$ cat config.mk
export PLATFORM = ihp-sg13g2
export DESIGN_NAME = crack_controller_flat
export DESIGN_NICKNAME = d
export VERILOG_FILES = /design/src/rtl/crack_pkg.sv /design/src/rtl/crack_controller_if.sv /design/src/rtl/crack_controller_candidate_counter.sv /design/src/rtl/crack_controller.sv /design/src/flat_wrapper.sv
export SDC_FILE = /design/constraint.sdc
export NUM_CORES = 1
export LEC_CHECK = 0
export ABC_AREA = 1
export BUFFER_PORTS_ARGS = -buffer_cell sg13g2_buf_2
export CORE_MARGIN = 30
export CORE_UTILIZATION = 30
export CTS_BUF_LIST = sg13g2_buf_8
export DETAILED_ROUTE_END_ITERATION = 12
export REMOVE_ABC_BUFFERS = 1
export SLEW_MARGIN = 40
export SYNTH_ARGS = -nofsm -noshare
export SYNTH_HDL_FRONTEND = slang
export SYNTH_SLANG_ARGS = --single-unit
$ cat constraint.sdc
create_clock -name clk -period 1.65 [get_ports clk]
set_input_delay 0.165 -clock clk [delete_from_list [all_inputs] [get_ports clk]]
set_output_delay 0.165 -clock clk [all_outputs]
set_load 0.05 [all_outputs]
$ cat src/rtl/crack_pkg.sv
// Shared types and constants for the crack controller slice.
package crack_pkg;

    localparam int unsigned CHARS            = 8;
    localparam int unsigned CHAR_W           = 7;
    localparam int unsigned CAND_W           = CHARS * CHAR_W;
    localparam int unsigned HASH_LAT_DEFAULT = 8;

    typedef logic [CHAR_W-1:0] char_t;
    typedef logic [CAND_W-1:0] cand_t;

    typedef enum logic [1:0] {
        IDLE,
        RUN,
        DRAIN,
        DONE
    } state_e;

endpackage

$ cat src/rtl/crack_controller_if.sv
// Hash-pipeline and match-output signals of the crack controller.
// master = controller side, slave = hash pipeline / match consumer side.
interface crack_controller_if;
    import crack_pkg::*;

    cand_t       hp_chars;
    logic [31:0] hp_seed;
    logic [31:0] hp_hash;
    logic        m_valid;
    logic        m_ready;
    cand_t       m_chars;

    modport master (
        output hp_chars, hp_seed, m_valid, m_chars,
        input  hp_hash, m_ready
    );

    modport slave (
        input  hp_chars, hp_seed, m_valid, m_chars,
        output hp_hash, m_ready
    );

endinterface

$ cat src/rtl/crack_controller_candidate_counter.sv
// Odometer over CHARS digits in [lo, hi]; digit 0 steps fastest.
module candidate_counter
    import crack_pkg::*;
(
    input  logic  clk,
    input  logic  rst,
    input  logic  load_i,
    input  logic  step_i,
    input  char_t lo_i,
    input  char_t hi_i,
    output cand_t chars_o,
    output logic  last_o
);

    char_t [CHARS-1:0] digit_q;
    char_t [CHARS-1:0] digit_d;
    char_t             lo_q;
    char_t             hi_q;
    logic              carry;

    // Next odometer value and all-hi detection.
    always_comb begin
        digit_d = digit_q;
        carry   = 1'b1;
        last_o  = 1'b1;
        for (int unsigned k = 0; k < CHARS; k++) begin
            if (digit_q[k] != hi_q) begin
                last_o = 1'b0;
            end
            if (carry) begin
                if (digit_q[k] == hi_q) begin
                    digit_d[k] = lo_q;
                end else begin
                    digit_d[k] = digit_q[k] + 1'b1;
                    carry      = 1'b0;
                end
            end
        end
    end

    // Digit and range registers: load captures the range, step advances.
    always_ff @(posedge clk) begin
        if (rst) begin
            digit_q <= '0;
            lo_q    <= '0;
            hi_q    <= '0;
        end else if (load_i) begin
            digit_q <= {CHARS{lo_i}};
            lo_q    <= lo_i;
            hi_q    <= hi_i;
        end else if (step_i) begin
            digit_q <= digit_d;
        end
    end

    assign chars_o = digit_q;

endmodule

$ cat src/rtl/crack_controller.sv
// Brute-force search controller: issues candidates to an external hash
// pipeline, matches delayed results against a target and queues hits.
module crack_controller
    import crack_pkg::*;
#(
    parameter int unsigned HASH_LAT    = HASH_LAT_DEFAULT,
    parameter int unsigned MATCH_DEPTH = 4
) (
    input  logic               clk,
    input  logic               rst,
    input  logic               start,
    input  logic               abort,
    input  logic [31:0]        cfg_seed,
    input  logic [31:0]        cfg_target,
    input  char_t              cfg_char_lo,
    input  char_t              cfg_char_hi,
    crack_controller_if.master bus,
    output logic               busy,
    output logic               done,
    output logic               overflow,
    output cand_t              issued
);

    localparam int unsigned PTR_W  = $clog2(MATCH_DEPTH);
    localparam int unsigned DCNT_W = $clog2(HASH_LAT + 1);

    state_e              state_q;
    logic [31:0]         seed_q;
    logic [31:0]         target_q;
    cand_t               issued_q;
    logic [DCNT_W-1:0]   drain_q;

    logic                start_ok;
    logic                range_ok;
    logic                cnt_load;
    cand_t               cand_chars;
    logic                cand_last;

    logic [HASH_LAT-1:0] vld_line_q;
    cand_t [HASH_LAT-1:0] chr_line_q;
    logic                match;

    cand_t               mem_q [MATCH_DEPTH];
    logic [PTR_W:0]      wr_q;
    logic [PTR_W:0]      rd_q;
    logic [PTR_W:0]      fill;
    logic                fifo_empty;
    logic                fifo_full;
    logic                push;
    logic                pop;
    logic                overflow_q;

    assign start_ok = start && (state_q == IDLE || state_q == DONE);
    assign range_ok = cfg_char_lo <= cfg_char_hi;
    assign cnt_load = start_ok && range_ok;

    candidate_counter u_counter (
        .clk     (clk),
        .rst     (rst),
        .load_i  (cnt_load),
        .step_i  (state_q == RUN),
        .lo_i    (cfg_char_lo),
        .hi_i    (cfg_char_hi),
        .chars_o (cand_chars),
        .last_o  (cand_last)
    );

    // Control FSM. Start is only looked at in IDLE/DONE, so a start that
    // coincides with abort in RUN is ignored and the abort wins.
    always_ff @(posedge clk) begin
        if (rst) begin
            state_q  <= IDLE;
            seed_q   <= '0;
            target_q <= '0;
            issued_q <= '0;
            drain_q  <= '0;
        end else begin
            case (state_q)
                IDLE, DONE: begin
                    if (start) begin
                        seed_q   <= cfg_seed;
                        target_q <= cfg_target;
                        issued_q <= '0;
                        state_q  <= range_ok ? RUN : DONE;
                    end
                end
                RUN: begin
                    issued_q <= issued_q + 1'b1;
                    if (abort || cand_last) begin
                        state_q <= DRAIN;
                        drain_q <= DCNT_W'(HASH_LAT - 1);
                    end
                end
                DRAIN: begin
                    if (drain_q == '0) begin
                        state_q <= DONE;
                    end else begin
                        drain_q <= drain_q - 1'b1;
                    end
                end
                default: state_q <= IDLE;
            endcase
        end
    end

    // Delay line aligning each issued candidate with its hash result.
    always_ff @(posedge clk) begin
        if (rst) begin
            vld_line_q <= '0;
            chr_line_q <= '0;
        end else begin
            vld_line_q[0] <= (state_q == RUN);
            chr_line_q[0] <= cand_chars;
            for (int unsigned i = 1; i < HASH_LAT; i++) begin
                vld_line_q[i] <= vld_line_q[i-1];
                chr_line_q[i] <= chr_line_q[i-1];
            end
        end
    end

    assign match      = vld_line_q[HASH_LAT-1] && (bus.hp_hash == target_q);
    assign fill       = wr_q - rd_q;
    assign fifo_empty = (fill == '0);
    assign fifo_full  = (fill == (PTR_W + 1)'(MATCH_DEPTH));
    assign pop        = !fifo_empty && bus.m_ready;
    assign push       = match && (!fifo_full || pop);

    // Match FIFO; a full FIFO still accepts a push when it is popped in the same cycle.
    always_ff @(posedge clk) begin
        if (rst || start_ok) begin
            wr_q       <= '0;
            rd_q       <= '0;
            overflow_q <= 1'b0;
        end else begin
            if (push) begin
                mem_q[wr_q[PTR_W-1:0]] <= chr_line_q[HASH_LAT-1];
                wr_q                   <= wr_q + 1'b1;
            end
            if (pop) begin
                rd_q <= rd_q + 1'b1;
            end
            if (match && fifo_full && !pop) begin
                overflow_q <= 1'b1;
            end
        end
    end

    assign bus.hp_chars = (state_q == RUN) ? cand_chars : '0;
    assign bus.hp_seed  = seed_q;
    assign bus.m_valid  = !fifo_empty;
    assign bus.m_chars  = fifo_empty ? '0 : mem_q[rd_q[PTR_W-1:0]];

    assign busy     = (state_q == RUN) || (state_q == DRAIN);
    assign done     = (state_q == DONE);
    assign overflow = overflow_q;
    assign issued   = issued_q;

endmodule

$ cat src/flat_wrapper.sv
// flat-port wrapper written by rule: the top's interface ports become plain ports
module crack_controller_flat import crack_pkg::*;
#(
    parameter int unsigned HASH_LAT    = HASH_LAT_DEFAULT,
    parameter int unsigned MATCH_DEPTH = 4
)
  (clk, rst, start, abort, cfg_seed, cfg_target, cfg_char_lo, cfg_char_hi, busy, done, overflow, issued, bus_hp_chars, bus_hp_seed, bus_m_valid, bus_m_chars, bus_hp_hash, bus_m_ready);
  crack_controller_if bus_i ();
  input  logic clk;
  input  logic rst;
  input  logic start;
  input  logic abort;
  input  logic [31:0] cfg_seed;
  input  logic [31:0] cfg_target;
  input  char_t cfg_char_lo;
  input  char_t cfg_char_hi;
  output logic busy;
  output logic done;
  output logic overflow;
  output cand_t issued;
  output wire logic [$bits(bus_i.hp_chars)-1:0] bus_hp_chars;
  output wire logic [$bits(bus_i.hp_seed)-1:0] bus_hp_seed;
  output wire logic [$bits(bus_i.m_valid)-1:0] bus_m_valid;
  output wire logic [$bits(bus_i.m_chars)-1:0] bus_m_chars;
  input wire logic [$bits(bus_i.hp_hash)-1:0] bus_hp_hash;
  input wire logic [$bits(bus_i.m_ready)-1:0] bus_m_ready;
  assign bus_hp_chars = bus_i.hp_chars;
  assign bus_hp_seed = bus_i.hp_seed;
  assign bus_m_valid = bus_i.m_valid;
  assign bus_m_chars = bus_i.m_chars;
  assign bus_i.hp_hash = bus_hp_hash;
  assign bus_i.m_ready = bus_m_ready;
  crack_controller #(.HASH_LAT(HASH_LAT), .MATCH_DEPTH(MATCH_DEPTH)) u_core (.clk(clk), .rst(rst), .start(start), .abort(abort), .cfg_seed(cfg_seed), .cfg_target(cfg_target), .cfg_char_lo(cfg_char_lo), .cfg_char_hi(cfg_char_hi), .bus(bus_i), .busy(busy), .done(done), .overflow(overflow), .issued(issued));
endmodule
==> results of run 1 <==
## report_power, final
part           switching (mW)  internal (mW)
sequential              0.290           30.2
combinational            3.27           2.10
clock                    5.17           5.80
## layout by cell type (no fill, tap or decap), types with 4 or more instances in the layout
cell / Yosys / final
nand2_1: 377 / 304
nor4_1: 11 / 4
buf_16: 1 / 87
nand4_1: 18 / 18
inv_2: 10 / 77
xor2_1: 52 / 52
dfrbpq_1: 885 / 867
nand2_2: 11 / 84
a21oi_1: 267 / 257
buf_1: 187 / 431
dlygate4sd3_1: 0 / 72
nor2_1: 236 / 181
a22oi_1: 17 / 17
a21o_2: 0 / 20
inv_1: 419 / 348
buf_4: 33 / 40
inv_4: 1 / 6
o21ai_1: 490 / 490
a21oi_2: 1 / 11
nor3_2: 5 / 21
buf_2: 47 / 300
nand2b_1: 129 / 129
nor2b_1: 416 / 412
buf_8: 8 / 293
nor2b_2: 2 / 6
nand3_1: 109 / 109
dfrbpq_2: 0 / 18
nand3b_1: 5 / 5
nor4_2: 1 / 8
a221oi_1: 11 / 11
nor3_1: 55 / 39
nor2_2: 19 / 74
a21o_1: 58 / 38
tiehi: 1 / 885
xnor2_1: 17 / 17
## per-stage QoR
stage	util, %	hold WS (ps)
2_1_floorplan	-	218
3_3_place_gp	35.8	247
3_5_place_dp	35.8	248
4_1_cts	39.4	3.97
5_1_grt	40.5	35.2
6_report	40.5	122
## layout make-up
class	instances	area share, %
tie	885	6.95
clock buffer	130	3.32
timing repair buffer	1094	16.7
sequential	885	46.9
inverter	431	2.75
multi-input combinational	2319	23.3
clock inverter	3	0.0314
## layer usage
metal / wire length, µm / GRT usage, % / part of all wire (%) / vias to the layer above
Metal5: 8 / 0 / 0.0055 / -
Metal2: 73600 / 14.2 / 51 / 12500
Metal1: - / - / - / 16000
Metal3: 68700 / 11.0 / 47 / 480
Metal4: 2830 / 0.0555 / 1.9 / 4
## state kept, by name, indices dropped and copies added (netlist names), 2 cells and up, named ones only
register,cells
u_core.state_q,2
u_core.rd_q,3
u_core.u_counter.chars_o,56
u_core.vld_line_q,8
u_core.mem_q,224
u_core.wr_q,3
u_core.u_counter.hi_q,7
u_core.drain_q,4
u_core.target_q,32
u_core.bus.hp_seed,32
u_core.issued,56
u_core.chr_line_q,448
u_core.u_counter.lo_q,7
## critical path: stages (launching register included)
cell,delay (ps)
dfrbpq_1,190
nand2b_1,50
o21ai_1,60
a221oi_1,100
nand4_1,150
nor4_2,130
nand3_1,180
nor2b_2,120
buf_8,110
nor2b_2,120
and2_2,140
nand2_2,80
buf_8,130
buf_16,90
buf_1,80
o21ai_1,90
## path summary, 6_finish.rpt
| path | startpoint | endpoint | slack, ps | depth (start not counted) |
|---|---|---|---|---|
| max reg2reg | u_core.target_q[2]$_SDFFE_PP0P_ | u_core.mem_q[1][47]$_DFFE_PP_ | -320 | 15 |
| max | u_core.target_q[2]$_SDFFE_PP0P_ | u_core.mem_q[1][47]$_DFFE_PP_ | -320 | 15 |
| min reg2reg | u_core.chr_line_q[98]$_SDFF_PP0_ | u_core.chr_line_q[154]$_SDFF_PP0_ | 240 | 1 |
| min | cfg_char_lo[6] | u_core.u_counter.hi_q[6]$_SDFFE_PP0P_ | 120 | 5 |
## cells by family after synthesis
| family | share of synthesized area (%) |
|---|---|
| buf+inv | 7.07 |
| compound gates | 11.5 |
| simple gates | 17.2 |
| xor+xnor | 1.45 |
| other cells | 0.0105 |
| flops | 62.8 |
## timing repair
item	in CTS	in global routing
setup endpoints to repair	418	438
hold buffers	72	1
resized for setup	512	278
hold endpoints to repair	73	1
pin swaps	21	66
setup buffers	69	63
==> results.py, run 1 <==
metrics = {
    "sta": {
        "fanout_violations": 1,
        "setup_viol": 338,
        "setup_ws_ps": -322,
        "fin_skew_ps": 30.9,
        "drv_slew": 0,
        "final_hold_viol_count": 0,
        "fmax_ghz": 0.507,
        "fin_tns_setup_ps": -76770,
        "layout_min_cycle_time_ps": 1970,
        "fin_crit_sh_pct": 120,
        "rsz0062_at_grt": "yes",
        "worst_pin_slew_ps": 387,
        "slew_headroom_pct": 84.6,
    },
    "clock_network": {
        "cts_root_buffer": "buf_8",
        "clk_pin_slew_ps": 30,
        "clockBufferDepth": 3,
        "htreeDepth": 4,
        "cts_num_sinks": 885,
        "cts_buffers": 129,
        "cts_tree": "done",
        "clkLatencyLatePin_ps": 420,
    },
    "yosys": {
        "ys_top_cells_by_count": "dfrbpq_1 (885), o21ai_1 (490), inv_1 (419)",
        "synth_top_cell_by_area": "dfrbpq_1",
        "synth.most_common_cell": "dfrbpq_1",
        "ys_types": 37,
        "syn_avg_cell_area_um2": 17.7,
        "ys_warn_count": 1,
        "ys_seq_area_share_pct": 62.8,
        "syn_inst": 3912,
        "syn_area_um2": 69100,
        "ys_seq_elements": 885,
        "yosysTopAreaCellShare_pct": 62.8,
        "synthTopCellsByArea": "dfrbpq_1 (63%), o21ai_1 (6.4%), nor2b_1 (5.5%), nand2_1 (4.0%), a21oi_1 (3.5%)",
        "ys.flop_type": "dfrbpq_1",
    },
    "finish": {
        "stdcell_count": 5747,
        "ff_latch_area_um2": 43400,
        "layout-drive-gt1-share_pct": 18.3,
        "num-fill-cells": 13800,
        "layout-area-overhead-vs-synth_pct": 33.9,
        "finalInstanceArea_um2": 92400,
        "multi_input_area_um2": 21600,
        "fin_nets": 5860,
        "num_antenna_cells": 0,
    },
    "global_routing": {
        "grt_max_degree": 17,
        "grt_pass1_vias": 30000,
        "track_usage_pct": 6.26,
        "grt_pass1_wl_um": 213000,
        "overflow": 0,
        "antenna_found_initial": 0,
    },
    "pwr": {
        "p_total_mw": 46.8,
        "p_per_area_nw_per_um2": 506,
        "p_leak_nw": 9080,
        "ir_drop_mv": 9.26,
    },
    "die": {
        "tap_cells": 0,
        "num_rows": 126,
        "core_um2": 228000,
        "fp.dieW_um": 540,
        "initial_core_util_pct": 30.2,
        "ios": 319,
        "dieArea_um2": 291000,
        "die_y_um": 540,
    },
    "status": {
        "status": "complete, but fails checks",
        "violations": "fanout limit, setup timing",
    },
    "setup_path": {
        "cp.arrival_ps": 2230,
        "critical_path_class": "flop to flop",
        "crit_required_ps": 1910,
        "critPathMaxFanout": 6,
        "end_kind": "flop",
        "start_kind": "flop",
    },
    "detailed_routing": {
        "vias_per_cell": 5.04,
        "firstDrtPassIters": 4,
        "first_iter_violations": 1167,
        "drc_errors": 0,
        "via_count": 29000,
        "drtAntennaViolNets": 0,
        "wl_um": 145000,
        "post_drt_wl_per_cell_um": 25.2,
    },
    "placed_design": {
        "place_ws_ps": -505,
        "dpl.cell_count": 5444,
        "port_buffers": 318,
        "dpl.hpwl_um": 110000,
        "place_area_um2": 81900,
        "gp_congestion": 0.572,
    },
    "flow_run": {
        "cap_violations": 0,
    },
    "hold_path": {
        "hold_class": "input port to flop",
    },
}
Power figures use the tool's default switching activity.
==> run 2, diff against run 1 <==
--- a/config.mk
+++ b/config.mk
@@ -11,6 +11,7 @@
 export CORE_UTILIZATION = 30
 export CTS_BUF_LIST = sg13g2_buf_8
 export DETAILED_ROUTE_END_ITERATION = 12
+export RECOVER_POWER = 50
 export REMOVE_ABC_BUFFERS = 1
 export SLEW_MARGIN = 40
 export SYNTH_ARGS = -nofsm -noshare
==> results.py, run 2 (synthesis gave the netlist of run 1 again) <==
metrics = {
    "sta": {
        "layout_min_cycle_time_ps": 1970,
        "fin_crit_sh_pct": 119,
        "slew_headroom_pct": 84.4,
        "drv_slew": 0,
        "fmax_ghz": 0.507,
        "setup_ws_ps": -321,
        "hold-worst-slack_ps": 125,
        "fin_skew_ps": 27.4,
        "final_hold_viol_count": 0,
        "rsz0062_at_grt": "yes",
        "setup_viol": 338,
        "worst_pin_slew_ps": 390,
        "fanout_violations": 1,
    },
    "die": {
        "ios": 319,
        "initial_core_util_pct": 30.2,
        "die_y_um": 540,
        "core_um2": 228000,
        "tap_cells": 0,
        "fp.dieW_um": 540,
        "num_rows": 126,
        "dieArea_um2": 291000,
    },
    "clock_network": {
        "clk_pin_slew_ps": 30,
        "cts_buffers": 129,
        "clockBufferDepth": 3,
        "htreeDepth": 4,
        "cts_tree": "done",
        "cts_num_sinks": 885,
        "cts_root_buffer": "buf_8",
        "clkLatencyLatePin_ps": 410,
    },
    "detailed_routing": {
        "firstDrtPassIters": 4,
        "first_iter_violations": 1190,
        "vias_per_cell": 5.05,
        "wl_um": 145000,
        "drtAntennaViolNets": 0,
        "post_drt_wl_per_cell_um": 25.2,
        "drc_errors": 0,
        "via_count": 29000,
    },
    "placed_design": {
        "dpl.hpwl_um": 110000,
        "port_buffers": 318,
        "gp_congestion": 0.572,
    },
    "flow_run": {
        "cap_violations": 0,
    },
    "status": {
        "status": "complete, but fails checks",
        "violations": "fanout limit, setup timing",
    },
    "setup_path": {
        "end_kind": "flop",
        "crit_required_ps": 1910,
        "critPathMaxFanout": 6,
        "cp.arrival_ps": 2230,
        "critPathMaxStageDelay_ps": 190,
        "path_cells": "nand2b_1 > o21ai_1 > a221oi_1 > nand4_1 > nor4_2 > nand3_1 > nor2b_2 > buf_8 > nor2b_2 > and2_2 > nand2_2 > buf_8 > buf_16 > buf_1 > o21ai_1",
        "critical_path_class": "flop to flop",
        "start_kind": "flop",
        "slowest_stage": "dfrbpq_1",
    },
    "pwr": {
        "p_total_mw": 46.8,
        "p_leak_nw": 9080,
        "p_per_area_nw_per_um2": 506,
        "ir_drop_mv": 9.30,
    },
    "global_routing": {
        "grt_pass1_wl_um": 213000,
        "use_metal4_pct": 0.0555,
        "antenna_found_initial": 0,
        "grt_max_degree": 17,
        "overflow": 0,
        "track_usage_pct": 6.26,
        "grt_pass1_vias": 30000,
        "grt_util_metal3_pct": 11.0,
        "grt_use_metal2_pct": 14.2,
        "grt_busiest_layer": "Metal2",
    },
    "finish": {
        "largest_reg_flops": 448,
        "final_cell_mix": "tiehi (885), dfrbpq_1 (867), o21ai_1 (490), buf_1 (439), nor2b_1 (412)",
        "layout-drive-gt1-share_pct": 18.2,
        "layout-area-overhead-vs-synth_pct": 33.8,
        "fin_nets": 5860,
        "regMostFlops": "u_core.chr_line_q",
        "mostFrequentLayoutCell": "tiehi",
        "num_antenna_cells": 0,
        "num-fill-cells": 13800,
    },
    "hold_path": {
        "hold_class": "input port to flop",
    },
}
==> run 2: cell count changes in the layout (fill, tap and decap cells not counted) <==
cell,change
buf_8,-1
buf_2,-6
buf_4,-1
buf_1,+8
==> run 2: worst paths after layout <==
kind                                                        from                               endpoint  slack [ps]  cells after the start
worst max-delay path             u_core.target_q[2]$_SDFFE_PP0P_          u_core.mem_q[1][47]$_DFFE_PP_        -320                     15
worst max register to register   u_core.target_q[2]$_SDFFE_PP0P_          u_core.mem_q[1][47]$_DFFE_PP_        -320                     15
worst min register to register  u_core.chr_line_q[98]$_SDFF_PP0_      u_core.chr_line_q[154]$_SDFF_PP0_         240                      1
worst min-delay path                              cfg_char_lo[6]  u_core.u_counter.hi_q[6]$_SDFFE_PP0P_         130                      5
==> run 2: repair_timing <==
| action | in CTS | in global routing |
|---|---|---|
| hold buffers | 72 | 1 |
| endpoints found under the hold margin | 73 | 1 |
| gates resized for setup | 512 | 278 |
| setup buffers | 69 | 63 |
| pin swaps | 21 | 66 |
| endpoints found under the setup margin | 418 | 438 |
==> run 2: final cells by class <==
class | count | area, µm² | area share, %
Clock inverter | 3 | 29.0 | 0.0314
Timing Repair Buffer | 1094 | 15400 | 16.6
Tie cell | 885 | 6420 | 6.95
Multi-Input combinational cell | 2319 | 21600 | 23.4
Sequential cell | 885 | 43400 | 47.0
Clock buffer | 130 | 3070 | 3.32
Inverter | 431 | 2540 | 2.75
==> run 2: metal layers <==
layer   routed length (µm)  vias to the layer above
Metal1                   -                    16000
Metal4                2730                        0
Metal5                   0                        -
Metal3               68700                      473
Metal2               73700                    12500
==> run 2: worst max-delay path, delay by kind of cell, from the launching register on <==
kind            cells  cell delay, ps
simple gates        8             950
buf+inv             4             410
compound gates      3             250
flops               1             190
==> run 2: report_power, final <==
group	switching (mW)	internal, mW
clock	5.16	5.80
combinational	3.26	2.09
sequential	0.290	30.2
==> run 2: stage by stage <==
stage / std cells / setup TNS (ps) / setup slack (ps) / area (µm²) / utilization, %
floorplan: 4520 / -1266480 / -3920 / 73000 / -
global placement: 5443 / -94420 / -450 / 81800 / 35.8
detailed placement: 5444 / -110960 / -505 / 81900 / 35.8
CTS: 5714 / -83820 / -357 / 90000 / 39.4
global route: 5747 / -133420 / -490 / 92400 / 40.5
finish: 5747 / -76460 / -321 / 92400 / 40.5
==> run 3, diff against run 2 <==
--- a/config.mk
+++ b/config.mk
@@ -7,10 +7,12 @@
 export LEC_CHECK = 0
 export ABC_AREA = 1
 export BUFFER_PORTS_ARGS = -buffer_cell sg13g2_buf_2
-export CORE_MARGIN = 30
+export CAP_MARGIN = 20
+export CORE_MARGIN = 25
 export CORE_UTILIZATION = 30
 export CTS_BUF_LIST = sg13g2_buf_8
 export DETAILED_ROUTE_END_ITERATION = 12
+export PLACE_DENSITY = 0.51
 export RECOVER_POWER = 50
 export REMOVE_ABC_BUFFERS = 1
 export SLEW_MARGIN = 40
==> results.py, run 3 (synthesis gave the netlist of run 1 again) <==
metrics = {
    "status": {
        "status": "complete, but fails checks",
        "violations": "fanout limit, setup timing",
    },
    "finish": {
        "fin_nets": 5899,
        "final_core_util_pct": 40.7,
        "stdcell_count": 5789,
        "mostFrequentLayoutCell": "tiehi",
        "layout-area-overhead-vs-synth_pct": 34.3,
        "largest_reg_flops": 448,
        "finalInstanceArea_um2": 92700,
        "final_cell_mix": "tiehi (885), dfrbpq_1 (869), buf_1 (545), o21ai_1 (490), nor2b_1 (412)",
        "layout-drive-gt1-share_pct": 16.6,
        "num_antenna_cells": 0,
        "regMostFlops": "u_core.chr_line_q",
    },
    "placed_design": {
        "dpl.hpwl_um": 109000,
        "dpl.cell_count": 5505,
        "port_buffers": 318,
        "gp_congestion": 0.575,
        "place_area_um2": 81800,
    },
    "sta": {
        "setup_viol": 326,
        "fin_crit_sh_pct": 118,
        "hold-worst-slack_ps": 149,
        "setup_ws_ps": -298,
        "drv_slew": 0,
        "fin_skew_ps": 20.0,
        "layout_min_cycle_time_ps": 1950,
        "fanout_violations": 1,
        "final_hold_viol_count": 0,
        "rsz0062_at_grt": "yes",
        "slew_headroom_pct": 84.0,
        "fmax_ghz": 0.513,
        "worst_pin_slew_ps": 402,
    },
    "setup_path": {
        "critPathMaxStageDelay_ps": 210,
        "cp.arrival_ps": 2230,
        "cpLargestDelayFamily": "simple AND/OR/NAND/NOR gates",
        "crit_required_ps": 1930,
        "end_kind": "flop",
        "path_cells": "buf_1 > buf_2 > xor2_1 > nor4_1 > and2_1 > inv_4 > nor3_2 > nand2b_1 > nor2_2 > buf_8 > nand3_1 > nand2b_1 > nand2_2 > nand2_2 > o21ai_1 > a21oi_1",
        "critPathMaxFanout": 3,
        "start_kind": "flop",
        "slowest_stage": "dfrbpq_2",
        "cp_num_buf_inv": 4,
        "critical_path_class": "flop to flop",
    },
    "clock_network": {
        "cts_tree": "done",
        "clk_pin_slew_ps": 40,
        "cts_root_buffer": "buf_8",
        "htreeDepth": 4,
        "clkLatencyLatePin_ps": 420,
        "clockBufferDepth": 3,
        "cts_num_sinks": 885,
        "cts_buffers": 129,
    },
    "detailed_routing": {
        "vias_per_cell": 4.93,
        "top_layer": "Metal5",
        "wl_metal4_um": 1740,
        "drc_errors": 0,
        "drtAntennaViolNets": 0,
        "post_drt_wl_per_cell_um": 24.4,
        "via_count": 28500,
        "metal3_length_um": 68300,
        "first_iter_violations": 1059,
        "firstDrtPassIters": 5,
        "wl_um": 141000,
        "wl_metal2_um": 71100,
    },
    "pwr": {
        "p_leak_nw": 8980,
        "ir_drop_mv": 10.6,
        "p_per_area_nw_per_um2": 506,
    },
    "global_routing": {
        "grt_pass1_wl_um": 210000,
        "grt_max_degree": 17,
        "track_usage_pct": 6.40,
        "antenna_found_initial": 0,
        "overflow": 0,
        "grt_pass1_vias": 30100,
    },
    "die": {
        "num_rows": 126,
        "core_um2": 228000,
        "die_y_um": 530,
        "tap_cells": 0,
        "dieArea_um2": 281000,
        "fp.dieW_um": 530,
        "initial_core_util_pct": 30.3,
        "ios": 319,
    },
    "flow_run": {
        "cap_violations": 0,
    },
    "hold_path": {
        "hold_class": "input port to flop",
    },
}
run 3: cell count changes in the layout (fill, tap and decap cells not counted), sizes merged:
cell         change
dlygate4sd3      +2
buf             +38
dlygate4sd2      -1
inv              +3
run 3: tightest hold or removal path, stage by stage:
cell and delay [ps]:
buf_2 60, nand2b_1 80, nand2_2 60, buf_1 80
nand2_1 40, a21oi_1 40
run 3: repair_timing:
action                                  4_1_cts  5_1_grt
gates resized for setup                     185      678
endpoints found under the hold margin        74        0
cloned                                        0        0
pin swaps                                     8       49
hold buffers                                 74        0
setup buffers                                22       74
endpoints found under the setup margin      403      450
run 3: where the power goes:
part / switching (mW) / total (mW) / internal, mW
registers: 0.278 / 30.4 / 30.1
logic: 3.27 / 5.48 / 2.21
clock network: 5.25 / 11.1 / 5.80
run 3: per-layer routing:
layer | track usage [%] | vias up
Metal1 | - | 16100
Metal4 | 0 | 2
Metal2 | 14.3 | 12200
Metal3 | 11.5 | 289
Metal5 | 0 | -
run 3: metrics by stage:
stage | setup TNS (ps) | worst slack (ps) | power, mW
CTS | -81120 | -303 | 46.7
global placement | -171650 | -771 | 35.3
global route | -119250 | -421 | 48.7
floorplan | -1266480 | -3920 | 33.3
detailed placement | -171290 | -820 | 35.3
finish | -57330 | -298 | 47.0
run 3: final timing paths:
path,slack [ps],startpoint,cells after the start,to
max,-300,u_core.u_counter.hi_q[0]$_SDFFE_PP0P_,16,u_core.drain_q[0]$_SDFFE_PP0P_
min,150,abort,6,u_core.state_q[0]$_SDFFE_PP0P_
max reg2reg,-300,u_core.u_counter.hi_q[0]$_SDFFE_PP0P_,16,u_core.drain_q[0]$_SDFFE_PP0P_
min reg2reg,240,u_core.chr_line_q[224]$_SDFF_PP0_,1,u_core.chr_line_q[280]$_SDFF_PP0_
run 3: final cells by class:
class	count	area, µm²
tie cells	885	6420
repair buffers	1133	15800
inverters	431	2570
fillers	14100	135000
flip-flops and latches	885	43400
clock inverters	6	36.3
multi-input cells	2319	21500
clock buffers	130	3070
